**src/rtl/line_setup_pkg.sv**
```systemverilog
// line_setup_pkg: shared constants and the setup-result record for the line engine.
// The line-drawing FSM consumes line_setup_t; line_setup uses the defaults below.
package line_setup_pkg;

  // Default geometry of the line engine datapath.
  localparam int LS_COORD_W    = 10;
  localparam int LS_FRAME_W    = 32;
  localparam int LS_FB_SEL_LSB = 22;
  localparam int LS_FB_SEL_W   = 3;

  // Bresenham setup values handed to the line-drawing FSM.
  typedef struct packed {
    logic [LS_COORD_W:0]    abs_dx;
    logic [LS_COORD_W:0]    abs_dy;
    logic                   step_x;
    logic                   step_y;
    logic                   steep;
    logic [LS_COORD_W:0]    err_init;
    logic [LS_COORD_W+1:0]  length;
    logic [LS_FB_SEL_W-1:0] fb_sel;
  } line_setup_t;

  // Pixel count of a line whose major-axis delta is 'major'.
  function automatic logic [LS_COORD_W+1:0] pixel_count(input logic [LS_COORD_W:0] major);
    return {1'b0, major} + {{(LS_COORD_W+1){1'b0}}, 1'b1};
  endfunction

endpackage

```
**src/rtl/line_setup_abs.sv**
```systemverilog
// abs_diff: sign-extended difference b - a and its magnitude.
// The difference is one bit wider than the operands, so it never wraps.
module abs_diff
  import line_setup_pkg::*;
#(
  parameter int W = LS_COORD_W
) (
  input  logic signed [W-1:0] a,
  input  logic signed [W-1:0] b,
  output logic        [W:0]   mag,
  output logic                neg
);

  logic [W:0] diff;

  // Subtract in W+1 bits, then fold negative results into a magnitude.
  always_comb begin
    diff = {b[W-1], b} - {a[W-1], a};
    neg  = diff[W];
    mag  = neg ? (~diff + {{W{1'b0}}, 1'b1}) : diff;
  end

endmodule

```
**src/rtl/line_setup.sv**
```systemverilog
// line_setup: two-stage pipelined Bresenham setup for the line engine.
// Stage 1 forms the absolute deltas and step directions; stage 2 picks the
// major axis and produces steep, initial error and pixel count.
// Optional feature: define LINE_SETUP_FB_SEL_EN to carry the frame-buffer
// select field of Frame through the pipe; otherwise FbSel reads 0.
module line_setup
  import line_setup_pkg::*;
#(
  parameter int COORD_W    = LS_COORD_W,
  parameter int FRAME_W    = LS_FRAME_W,
  parameter int FB_SEL_LSB = LS_FB_SEL_LSB,
  parameter int FB_SEL_W   = LS_FB_SEL_W
) (
  input  logic                      Clock,
  input  logic                      Reset,
  input  logic                      InValid,
  output logic                      InReady,
  input  logic signed [COORD_W-1:0] X0,
  input  logic signed [COORD_W-1:0] Y0,
  input  logic signed [COORD_W-1:0] X1,
  input  logic signed [COORD_W-1:0] Y1,
  input  logic        [FRAME_W-1:0] Frame,
  output logic                      OutValid,
  input  logic                      OutReady,
  output logic        [COORD_W:0]   AbsDx,
  output logic        [COORD_W:0]   AbsDy,
  output logic                      StepX,
  output logic                      StepY,
  output logic                      Steep,
  output logic        [COORD_W:0]   ErrInit,
  output logic        [COORD_W+1:0] Length,
  output logic       [FB_SEL_W-1:0] FbSel
);

  // Pipeline occupancy and load enables
  logic v1;
  logic v2;
  logic s1_load;
  logic s2_load;

  // Stage 1 combinational deltas
  logic [COORD_W:0] dx_mag;
  logic [COORD_W:0] dy_mag;
  logic             dx_neg;
  logic             dy_neg;

  // Stage 1 registers
  logic [COORD_W:0] s1_abs_dx;
  logic [COORD_W:0] s1_abs_dy;
  logic             s1_step_x;
  logic             s1_step_y;

  // Stage 2 combinational setup values
  logic               steep_c;
  logic [COORD_W:0]   major_c;
  logic [COORD_W:0]   err_c;
  logic [COORD_W+1:0] len_c;

  // Stage 2 (output) registers
  logic [COORD_W:0]   s2_abs_dx;
  logic [COORD_W:0]   s2_abs_dy;
  logic               s2_step_x;
  logic               s2_step_y;
  logic               s2_steep;
  logic [COORD_W:0]   s2_err;
  logic [COORD_W+1:0] s2_len;

  // Frame select field aligned to bit 0; bits above the field are don't-care.
  logic [FRAME_W-1:0] frame_shift;
  logic               unused_frame;

  assign frame_shift  = Frame >> FB_SEL_LSB;
  assign unused_frame = ^frame_shift;

  // A stage loads when it is empty or its contents leave on the same edge.
  assign s2_load = !v2 || OutReady;
  assign s1_load = !v1 || s2_load;
  assign InReady = s1_load;

  abs_diff #(.W(COORD_W)) u_abs_x (
    .a   (X0),
    .b   (X1),
    .mag (dx_mag),
    .neg (dx_neg)
  );

  abs_diff #(.W(COORD_W)) u_abs_y (
    .a   (Y0),
    .b   (Y1),
    .mag (dy_mag),
    .neg (dy_neg)
  );

  // Stage 1: capture deltas and directions of an accepted transaction.
  always_ff @(posedge Clock) begin
    if (Reset) begin
      v1        <= 1'b0;
      s1_abs_dx <= '0;
      s1_abs_dy <= '0;
      s1_step_x <= 1'b0;
      s1_step_y <= 1'b0;
    end else if (s1_load) begin
      v1 <= InValid;
      if (InValid) begin
        s1_abs_dx <= dx_mag;
        s1_abs_dy <= dy_mag;
        s1_step_x <= dx_neg;
        s1_step_y <= dy_neg;
      end
    end
  end

  // Major axis selection; ties resolve to the x axis (not steep).
  always_comb begin
    steep_c = s1_abs_dy > s1_abs_dx;
    major_c = steep_c ? s1_abs_dy : s1_abs_dx;
    err_c   = major_c >> 1;
    len_c   = {1'b0, major_c} + {{(COORD_W+1){1'b0}}, 1'b1};
  end

  // Stage 2: register the full setup result; holds while the consumer stalls.
  always_ff @(posedge Clock) begin
    if (Reset) begin
      v2        <= 1'b0;
      s2_abs_dx <= '0;
      s2_abs_dy <= '0;
      s2_step_x <= 1'b0;
      s2_step_y <= 1'b0;
      s2_steep  <= 1'b0;
      s2_err    <= '0;
      s2_len    <= '0;
    end else if (s2_load) begin
      v2 <= v1;
      if (v1) begin
        s2_abs_dx <= s1_abs_dx;
        s2_abs_dy <= s1_abs_dy;
        s2_step_x <= s1_step_x;
        s2_step_y <= s1_step_y;
        s2_steep  <= steep_c;
        s2_err    <= err_c;
        s2_len    <= len_c;
      end
    end
  end

`ifdef LINE_SETUP_FB_SEL_EN
  logic [FB_SEL_W-1:0] s1_fb_sel;
  logic [FB_SEL_W-1:0] s2_fb_sel;

  // Frame select travels alongside the data through both stages.
  always_ff @(posedge Clock) begin
    if (Reset) begin
      s1_fb_sel <= '0;
      s2_fb_sel <= '0;
    end else begin
      if (s1_load && InValid) begin
        s1_fb_sel <= frame_shift[FB_SEL_W-1:0];
      end
      if (s2_load && v1) begin
        s2_fb_sel <= s1_fb_sel;
      end
    end
  end

  assign FbSel = s2_fb_sel;
`else
  assign FbSel = '0;
`endif

  assign OutValid = v2;
  assign AbsDx    = s2_abs_dx;
  assign AbsDy    = s2_abs_dy;
  assign StepX    = s2_step_x;
  assign StepY    = s2_step_y;
  assign Steep    = s2_steep;
  assign ErrInit  = s2_err;
  assign Length   = s2_len;

endmodule

```
**config.mk**
```make
export PLATFORM = ihp-sg13g2
export DESIGN_NAME = line_setup
export DESIGN_NICKNAME = d
export VERILOG_FILES = /design/src/rtl/line_setup_pkg.sv /design/src/rtl/line_setup_abs.sv /design/src/rtl/line_setup.sv
export SDC_FILE = /design/constraint.sdc
export NUM_CORES = 1
export LEC_CHECK = 0
export BUFFER_PORTS_ARGS = -buffer_cell sg13g2_buf_2
export CAP_MARGIN = 15
export CORE_MARGIN = 20
export CORE_UTILIZATION = 35
export DETAILED_ROUTE_END_ITERATION = 16
export GPL_TIMING_DRIVEN = 0
export PLACE_DENSITY = 0.63
export SLEW_MARGIN = 25
export SYNTH_ARGS = -nofsm -noshare
export SYNTH_HDL_FRONTEND = slang
export SYNTH_SLANG_ARGS = --single-unit
```
**constraint.sdc**
```tcl
create_clock -name Clock -period 2.62 [get_ports Clock]
set_input_delay 0.524 -clock Clock [delete_from_list [all_inputs] [get_ports Clock]]
set_output_delay 0.524 -clock Clock [all_outputs]
set_load 0.005 [all_outputs]
```
==> metrics.txt, run 1 <==
status=finished, violations left; failing checks=max-fanout violations; Synth Flop Type=dfrbpq_1; final slew viol count=0; die width=200 µm; placed insts=854; antenna fix cells=0; Yosys top cell area share=0.365; H-tree levels=4; core area=0.0248 mm²; die area=0.0401 mm²; Arrival @ worst endpoint=2.36 ns; nature of the critical path endpoint=register; maximum clock insertion buffer count=2; Clock Latency Late Sink=0.30 ns; sequential cell area fraction in the yosys report=0.365; antenna viol nets, final=0; VDD IR max=7140 µV; most frequent cell after synthesis=nand2_1; FF-to-FF Start=s1_abs_dy[5]$_SDFFE_PP0P_; max-fanout violation count=1; Tapcell Cnt=0; Via-to-Cell Ratio=5.42; RSZ-0062 raised after global routing=no; crit path launch type=input port; Cells after Synth=670; Resize count post-CTS=0; Synth-to-Final Area Change=25.6%; initial drt markers=288; First-pass DRT Iterations=4; RR Endpoint=Length[7]$_SDFFE_PP0P_; cts hold-fix bufs=0; Worst Hold End=Length[3]$_SDFFE_PP0P_; Setup TNS=0 ns; vias in the first global route=4855; total placed instance area=0.0105 mm²; most common library cells after synthesis=nand2_1, nor2_1, o21ai_1, dfrbpq_1, a21oi_1; row count=41; first-pass GRT wire length=31.6 mm; yosys warns=1; post-synthesis instance area=0.00900 mm²; Metal3 routed WL=9.07 mm; PwrDens=307 mW/mm²; Netlist cell types=34; largest net degree at the start of global routing=17; postcts setup bufs=0; Die Y=200 µm; final RePlAce weighted congestion=0.509; Clock Skews=0.00790 ns; Overall Global Routing Usage=0.0696; Mapped Avg Cell Area=13.4 µm²; area leader, netlist=dfrbpq_1; CTS tree=done; fin nets=949; Reg2Reg Setup Slack=0.65 ns; Slew @ Worst Pin=0.313 ns; Sink Count=67; Max Cap Viol=0; HPWL after DPL=16.6 mm; top post-synthesis cells by area=dfrbpq_1, nand2_1, o21ai_1; final setup fails=0; hold_sp=Length[3]$_SDFFE_PP0P_; Non-Filler Instances=884; Worst slew margin=0.875; Buffers on Ports=83; fin crit share=0.838; Remaining DRCs=0; CTS root buf=buf_8; required time of the critical path=2.79 ns; FF-to-FF path depth=14; Min-Delay Path Depth=2; routed wl Metal4=455 µm; Final Cell Area=0.0113 mm²; CP Class=in2reg; aggregate global routing overflow=0; DR WL/cell=23.0 µm; initial antenna violation count=0; DRT Wirelength=20.3 mm; Final min period=2.19 ns; final hold viol count=0; Vias=4793; initial core utilization=0.363; CTS buffer count=17; Leakage=887 nW; hold crit path type=reg2reg; Metal2 WL=10.8 mm; worst-path fanout max=8; Seq cells post-synth=67; share of cells above drive strength 1=0.141; clock-pin slew on the worst setup and hold paths=0.03 ns; Max Clk Rate=456 MHz; Ports=129
[final cells by class]
class	instances	area, µm²
flip-flops and latches	67	3280
multi-input cells	516	4980
clock inverters	13	70.8
inverters	27	147
repair buffers	111	956
plain buffers	58	572
clock buffers	17	749
fillers	1599	13500
tie cells	75	544
[sequential cells by signal, summed over array words and instances, names as in the netlist]
signal and count:
Length 11, AbsDx 10, v1 1, s1_step_x 1
Steep 1, AbsDy 10, StepY 1, ErrInit 9
s1_abs_dx 10, s1_abs_dy 10, s1_step_y 1, OutValid 1
StepX 1
[per-stage QoR]
stage | util | power, W | setup slack [ns] | hold slack (ns)
finish | 0.456 | 0.00347 | 0.425 | 0.282
global route | 0.456 | 0.00361 | 0.232 | 0.307
CTS | 0.456 | 0.00348 | 0.425 | 0.288
detailed placement | 0.423 | 0.00217 | 0.121 | 0.280
global placement | 0.415 | 0.00215 | 0.314 | 0.279
floorplan | - | 0.00198 | 0.638 | 0.273
[kinds of logic (layout without fill, tap and decap cells)]
| family | after synthesis | in the layout | synth area share |
|---|---|---|---|
| and+or+nand+nor | 306 | 306 | 0.287 |
| xor gates and xnor gates | 50 | 50 | 0.0807 |
| buffers and inverters | 85 | 226 | 0.0799 |
| AOI/OAI and AO/OA | 146 | 146 | 0.158 |
| muxes | 14 | 14 | 0.0282 |
| DFF | 67 | 67 | 0.365 |
| other | 2 | 75 | 0.00161 |
[cells in the final DEF (no fill, tap or decap), drive strengths merged, types with 3 or more instances in the layout]
cell type  netlist  layout
a22oi            6       6
nor2b           21      21
tiehi            1      67
nand4           12      12
or2              5       5
and2            11      11
nor3            18      18
nand2b          31      31
dfrbpq          67      67
a221oi           7       7
xor2            14      14
mux2            14      14
nor2            69      69
a21oi           55      55
tielo            1       8
xnor2           36      36
nor4             3       3
o21ai           69      69
or3              5       5
a21o             9       9
nand3b           3       3
nand3           28      28
nand2           96      96
inv             27      40
buf             58     186
[worst max-delay path by stage]
| stage | start | endpoint | slack, ns | depth (start not counted) |
|---|---|---|---|---|
| 6_report | X1[0] | s1_abs_dx[8]$_SDFFE_PP0P_ | 0.43 | 15 |
| 3_3_place_gp | X1[0] | s1_abs_dx[8]$_SDFFE_PP0P_ | 0.31 | 14 |
| 5_1_grt | X1[0] | s1_abs_dx[8]$_SDFFE_PP0P_ | 0.23 | 15 |
| 2_1_floorplan | X1[3] | s1_abs_dx[8]$_SDFFE_PP0P_ | 0.64 | 14 |
| 3_5_place_dp | X1[0] | s1_abs_dx[8]$_SDFFE_PP0P_ | 0.12 | 15 |
| 4_1_cts | X1[0] | s1_abs_dx[8]$_SDFFE_PP0P_ | 0.43 | 15 |
[layer usage]
layer   share of wire  track usage  vias to the layer above
Metal5              0            0                        -
Metal4          0.022     0.000111                        0
Metal3           0.45        0.111                       70
Metal2           0.53        0.174                     2091
Metal1              -            -                     2632
[critical path, stage by stage]
cell and delay (ns):
buf_2 0.06, nand2b_1 0.10, nand2_1 0.10, a221oi_1 0.19, buf_2 0.16, a21oi_2 0.08
nor4_2 0.20, nor4_2 0.09, nor2_1 0.07, buf_4 0.10, buf_1 0.18, mux2_1 0.20
o21ai_1 0.05, xor2_1 0.16, a21oi_1 0.09
[power breakdown]
group	switching, W	internal [W]
Clock	0.000377	0.000927
Combinational	0.000365	0.000293
Sequential	0.0000230	0.00148
Power figures use the tool's default switching activity.
==> run 2: changes to the inputs <==
--- a/config.mk
+++ b/config.mk
@@ -11,7 +11,7 @@
 export CORE_UTILIZATION = 35
 export DETAILED_ROUTE_END_ITERATION = 16
 export GPL_TIMING_DRIVEN = 0
-export PLACE_DENSITY = 0.63
+export PLACE_DENSITY = 0.65
 export SLEW_MARGIN = 25
 export SYNTH_ARGS = -nofsm -noshare
 export SYNTH_HDL_FRONTEND = slang
==> constraint.sdc (replaced) <==
create_clock -name Clock -period 2 [get_ports Clock]
set_input_delay 0.4 -clock Clock [delete_from_list [all_inputs] [get_ports Clock]]
set_output_delay 0.4 -clock Clock [all_outputs]
set_load 0.005 [all_outputs]
==> run 2 against run 1 <==
  * Core utilization up 0.75 points
  * Clock skew decreased by 0.0013 ns
  * Global-route usage hardly changed
  * The flow still finishes with violations (max-fanout violations)
  * Critical path depth grew 6
  * Setup slack got worse by 0.37 ns
  * Largest cell class unchanged
==> metrics.txt, run 2 (synthesis results as in run 1) <==
antenna fix cells=0 (unchanged); Reg2Reg Setup Slack=0.14 ns (-0.51 ns); CP max stage cell=nand4_1; placed insts=854 (unchanged); status=finished, violations left; most common cell after layout, fill and taps aside=nand2_1; Clock Latency Late Sink=0.30 ns (about the same); initial drt markers=363 (+26%); Ports=129 (unchanged); Arrival @ worst endpoint=2.12 ns (-0.24 ns); fill count=1557 (-2.6%); antenna viol nets, final=0 (unchanged); hold_sp=InValid; die width=200 µm (unchanged); max-fanout violation count=1 (unchanged); fin nets=968 (+2.0%); FF+latch area=0.00328 mm² (unchanged); CP delay by family, top=buffers and inverters; nature of the critical path endpoint=register; Clock Skews=0.00657 ns (-0.00133 ns); RR Endpoint=Length[6]$_SDFFE_PP0P_; largest net degree at the start of global routing=17 (unchanged); FF-to-FF Start=s1_abs_dy[2]$_SDFFE_PP0P_; CP Class=in2reg; cells along the critical path=buf_2, nand2b_1, buf_1, buf_1, buf_1, buf_1, buf_1, buf_1, buf_1, buf_1, buf_1, buf_1, buf_1, buf_1, o21ai_1, o21ai_1, nand2_1, o21ai_1, nand4_1, mux2_1, nand3b_1; DR WL/cell=23.3 µm (+1.4%); Worst Setup SP=X0[2]; WP buf/inv=13 (+9); Buffers on Ports=83 (unchanged); fin crit share=0.973; CTS buffer count=17 (unchanged); Leakage=882 nW (-0.54%); Slew @ Worst Pin=0.302 ns (-0.0114 ns); Max Cap Viol=0 (unchanged); failing checks=max-fanout violations; FF-to-FF path depth=15 (+1); PwrDens=400 mW/mm² (+30%); Tapcell Cnt=0 (unchanged); row count=41 (unchanged); multi-input logic area=0.00500 mm² (+0.33%); clock-pin slew on the worst setup and hold paths=0.03 ns (about the same); aggregate global routing overflow=0 (unchanged); Most common cell on crit path=buf_1; commonest non-fill, non-tap cells in the layout=nand2_1, buf_2, buf_1; final hold viol count=0 (unchanged); First-pass DRT Iterations=4 (unchanged); Vias=5015 (+4.6%); worst-path fanout max=4 (-4); fin worst setup slack=0.0544 ns (-0.371 ns); final slew viol count=0 (unchanged); Via-to-Cell Ratio=5.55 (+2.4%); Final min period=1.95 ns; DRT Wirelength=21.1 mm (+3.6%); CTS root buf=buf_8; core area=0.0248 mm² (unchanged); first-pass GRT wire length=31.8 mm (+0.87%); initial core utilization=0.363 (unchanged); final RePlAce weighted congestion=0.509 (about the same); Worst slew margin=0.880 (+0.00457); Min-Delay Path Depth=3 (+1); Max Clk Rate=514 MHz; Place WS=-0.400 ns (-0.521 ns); maximum clock insertion buffer count=2 (unchanged); VDD IR max=26600 µV (+270%); vias in the first global route=5007 (+3.1%); initial antenna violation count=0 (unchanged); die area=0.0401 mm² (unchanged); hold crit path type=in2reg; Synth-to-Final Area Change=27.7%; final setup fails=0 (unchanged); Non-Filler Instances=903 (+2.1%); H-tree levels=4 (unchanged); Sink Count=67 (unchanged); HPWL after DPL=16.8 mm (+0.85%); CTS tree=done; Overall Global Routing Usage=0.0698 (+0.000270); Worst Hold End=v1$_SDFFE_PP0P_; CP peak stage delay=0.14 ns (-0.06 ns); Die Y=200 µm (unchanged); required time of the critical path=2.18 ns (-0.61 ns); Remaining DRCs=0 (unchanged); share of cells above drive strength 1=0.148 (+0.00699); crit path launch type=input port; Hold WS=0.282 ns (-0.000342 ns); cts hold-fix bufs=0 (unchanged); max reg flops=11 (unchanged)
[run 2: changes by cell type in the layout (fill, tap and decap cells not counted)]
| cell | previous run | this run |
|---|---|---|
| buf_1 | 67 | 80 |
| buf_2 | 89 | 93 |
| buf_4 | 8 | 9 |
| buf_8 | 6 | 7 |
| nand2_1 | 96 | 95 |
| nand2_2 | 0 | 1 |
| nand2b_1 | 31 | 30 |
| nand2b_2 | 0 | 1 |
| nor3_1 | 17 | 16 |
| nor3_2 | 1 | 2 |
[run 2: power breakdown]
group,total (W),internal (W),switching [W]
registers,0.00198,0.00194,0.0000337
clock network,0.00172,0.00121,0.000502
logic,0.000896,0.000406,0.000491
[run 2: routing by layer]
| metal | global-route usage | vias to the layer above | routed length, µm |
|---|---|---|---|
| Metal1 | - | 2655 | - |
| Metal2 | 0.168 | 2250 | 10900 |
| Metal3 | 0.116 | 106 | 9520 |
| Metal4 | 0.000668 | 4 | 598 |
| Metal5 | 0 | - | 18 |
[run 2: repair_timing]
action / 4_1_cts / 5_1_grt
gates resized for setup: 1 / 9
setup buffers: 1 / 19
setup endpoints to repair: 1 / 22
cloned: 0 / 0
endpoints found under the hold margin: 0 / 0
pin swaps: 1 / 14
[run 2: final cells by class]
| class | count | share of cell area |
|---|---|---|
| multi-input combinational | 516 | 0.435 |
| sequential | 67 | 0.286 |
| timing repair buffer | 131 | 0.0986 |
| clock buffer | 17 | 0.0652 |
| buffer | 57 | 0.0491 |
| tie | 75 | 0.0474 |
| inverter | 27 | 0.0128 |
| clock inverter | 13 | 0.00616 |
[run 2: worst register-to-register path, delay by kind of cell, from the launching register on]
kind                   cells  stage delay (ns)
AOI/OAI and AO/OA          4             0.33
and+or+nand+nor            7             0.79
DFF                        1             0.17
buffers and inverters      4             0.44
[run 2: through the flow]
stage,total power [W],cell area (µm²),TNS [ns],util
floorplan,0.00259,9530,0,-
CTS,0.00458,11300,0,0.457
detailed placement,0.00285,10500,-3.64,0.423
global placement,0.00281,10300,-0.858,0.415
global route,0.00477,11500,-0.106,0.464
finish,0.00459,11500,0,0.464
[run 2: worst max-delay path by stage]
stage               slack [ns]  cells past startpoint                        end
global route             -0.09                     21  s1_abs_dx[4]$_SDFFE_PP0P_
detailed placement       -0.40                     15  s1_abs_dx[8]$_SDFFE_PP0P_
global placement         -0.17                     14  s1_abs_dx[8]$_SDFFE_PP0P_
CTS                       0.02                     14  s1_abs_dy[8]$_SDFFE_PP0P_
finish                    0.05                     21  s1_abs_dx[4]$_SDFFE_PP0P_
floorplan                 0.14                     14  s1_abs_dx[8]$_SDFFE_PP0P_
==> run 3: changes to the inputs <==
--- a/config.mk
+++ b/config.mk
@@ -12,6 +12,7 @@
 export DETAILED_ROUTE_END_ITERATION = 16
 export GPL_TIMING_DRIVEN = 0
 export PLACE_DENSITY = 0.65
+export RECOVER_POWER = 100
 export SLEW_MARGIN = 25
 export SYNTH_ARGS = -nofsm -noshare
 export SYNTH_HDL_FRONTEND = slang
==> run 3 against run 2 <==
  * The run still ends with max-fanout violations unresolved
  * Sequential share of layout area increased by 0.23 points
  * Design area decreased by 0.81%
  * Cell count unchanged
  * Combinational power decreased by 1%
  * Setup slack improved by 0.0096 ns
  * Critical endpoint unchanged
  * Via count decreased by 0.56%
  * Count of clock-buffer cells in the layout unchanged
  * Hold slack got worse by 0.0020 ns
  * Clock power about the same
==> metrics.txt, run 3 (synthesis results as in run 1) <==
status=finished, violations left; failing checks=max-fanout violations; Clock Skews=0.00966 ns (+0.00309 ns); CTS tree=done; Max Clk Rate=517 MHz (+0.50%); Buffers on Ports=83 (unchanged); die width=200 µm (unchanged); max reg flops=11 (unchanged); CP Class=in2reg; final hold viol count=0 (unchanged); Synth-to-Final Area Change=26.7%; vias in the first global route=5007 (unchanged); Most common cell on crit path=buf_1; die area=0.0401 mm² (unchanged); WP buf/inv=13 (unchanged); Max Cap Viol=0 (unchanged); cts hold-fix bufs=0 (unchanged); nature of the critical path endpoint=register; fin crit share=0.968 (-0.00480); Slew @ Worst Pin=0.301 ns (-0.000947 ns); antenna viol nets, final=0 (unchanged); row count=41 (unchanged); Die Y=200 µm (unchanged); maximum clock insertion buffer count=2 (unchanged); Sink Count=67 (unchanged); commonest non-fill, non-tap cells in the layout=buf_1, nand2_1, nor2_1, o21ai_1; PwrDens=402 mW/mm² (+0.65%); VDD IR max=26700 µV (+0.34%); Final min period=1.94 ns (-0.00959 ns); final setup fails=0 (unchanged); Metal3 routed WL=9.49 mm (-0.33%); fin worst setup slack=0.0640 ns (+0.00959 ns); worst-path fanout max=4 (unchanged); Place WS=-0.400 ns (unchanged); Remaining DRCs=0 (unchanged); FF-to-FF path depth=15 (unchanged); initial antenna violation count=0 (unchanged); required time of the critical path=2.18 ns (about the same); routed wl Metal4=637 µm (+6.5%); H-tree levels=4 (unchanged); Via-to-Cell Ratio=5.52 (-0.56%); Vias=4987 (-0.56%); Setup TNS=0 ns (unchanged); Overall Global Routing Usage=0.0698 (unchanged); initial drt markers=322 (-11%); max-fanout violation count=1 (unchanged); total placed instance area=0.0105 mm² (unchanged); final slew viol count=0 (unchanged); antenna fix cells=0 (unchanged); Arrival @ worst endpoint=2.12 ns (about the same); clock-pin slew on the worst setup and hold paths=0.03 ns (about the same); core area=0.0248 mm² (unchanged); DR WL/cell=23.3 µm (-0.16%); CP peak stage delay=0.14 ns (about the same); Tot Pwr=0.00458 W (-0.16%); Metal2 WL=10.9 mm (-0.21%); CTS buffer count=17 (unchanged); Tapcell Cnt=0 (unchanged); Final Cell Area=0.0114 mm² (-0.81%); share of cells above drive strength 1=0.0952 (-0.0532); Ports=129 (unchanged); critical path depth=21 (unchanged); Leakage=881 nW (about the same); CTS root buf=buf_8; largest net degree at the start of global routing=17 (unchanged); fill count=1578 (+1.3%); Min-Delay Path Depth=3 (unchanged); HPWL after DPL=16.8 mm (unchanged); hold crit path type=in2reg; first-pass GRT wire length=31.8 mm (unchanged); final RePlAce weighted congestion=0.509 (unchanged); Non-Filler Instances=903 (unchanged); cells along the critical path=buf_2, nand2b_1, buf_1, buf_1, buf_1, buf_1, buf_1, buf_1, buf_1, buf_1, buf_1, buf_1, buf_1, buf_1, o21ai_1, o21ai_1, nand2_1, o21ai_1, nand4_1, mux2_1, nand3b_1; CP max stage cell=nand4_1; DRT Wirelength=21.0 mm (-0.16%); initial core utilization=0.363 (unchanged); placed insts=854 (unchanged); First-pass DRT Iterations=4 (unchanged); crit path launch type=input port; Worst slew margin=0.880 (about the same); Clock Latency Late Sink=0.30 ns (about the same); aggregate global routing overflow=0 (unchanged); CP delay by family, top=buffers and inverters; fin nets=968 (unchanged); most common cell after layout, fill and taps aside=buf_1
==> run 3: cell count changes in the layout (fill, tap and decap cells not counted) <==
cell	delta
buf_1	+48
buf_2	-47
buf_4	-1
==> run 3: cell type report <==
| class | count | area (µm²) | share of cell area |
|---|---|---|---|
| repair buffers | 131 | 1040 | 0.0914 |
| multi-input cells | 516 | 5000 | 0.439 |
| flip-flops and latches | 67 | 3280 | 0.288 |
| clock buffers | 17 | 749 | 0.0658 |
| clock inverters | 13 | 70.8 | 0.00621 |
| tie cells | 75 | 544 | 0.0478 |
| plain buffers | 57 | 562 | 0.0494 |
| inverters | 27 | 147 | 0.0129 |
==> run 3: stage by stage <==
stage | util | hold WS [ns]
finish | 0.460 | 0.280
global placement | 0.415 | 0.282
global route | 0.460 | 0.278
CTS | 0.457 | 0.265
detailed placement | 0.423 | 0.281
floorplan | - | 0.273
==> run 3: final timing paths <==
kind / end / slack [ns] / start
worst max-delay path: s1_abs_dx[4]$_SDFFE_PP0P_ / 0.06 / X0[2]
worst min-delay path: v1$_SDFFE_PP0P_ / 0.28 / InValid
worst max register to register: Length[8]$_SDFFE_PP0P_ / 0.14 / s1_abs_dy[2]$_SDFFE_PP0P_
worst min register to register: Length[7]$_SDFFE_PP0P_ / 0.28 / Length[7]$_SDFFE_PP0P_
==> run 3: layer usage <==
metal | share of wire | up-vias | global-route usage
Metal5 | 0 | - | 0
Metal4 | 0.030 | 0 | 0.000668
Metal3 | 0.45 | 109 | 0.116
Metal2 | 0.52 | 2223 | 0.168
Metal1 | - | 2655 | -
==> run 3: where the power goes <==
part,switching [W],internal (W)
clock network,0.000505,0.00121
registers,0.0000325,0.00194
logic,0.000491,0.000395
total,0.00103,0.00355
==> run 3: what timing repair did <==
action                     in CTS  in global routing
setup endpoints to repair       1                 22
setup buffers                   1                 19
pin swaps                       1                 14
gates cloned                    0                  0
gates resized for setup         1                  9
==> run 3: worst register-to-register path: stages (launching register included) <==
cell and delay [ns]:
dfrbpq_1 0.17, buf_2 0.13, nand2b_1 0.10, nand3_1 0.12
nor4_1 0.18, nand4_1 0.17, nand2_1 0.07, o21ai_1 0.12
buf_1 0.10, buf_1 0.07, nand3b_1 0.04, nand4_1 0.11
buf_1 0.14, xor2_1 0.08, nand2_1 0.07, a21oi_1 0.07
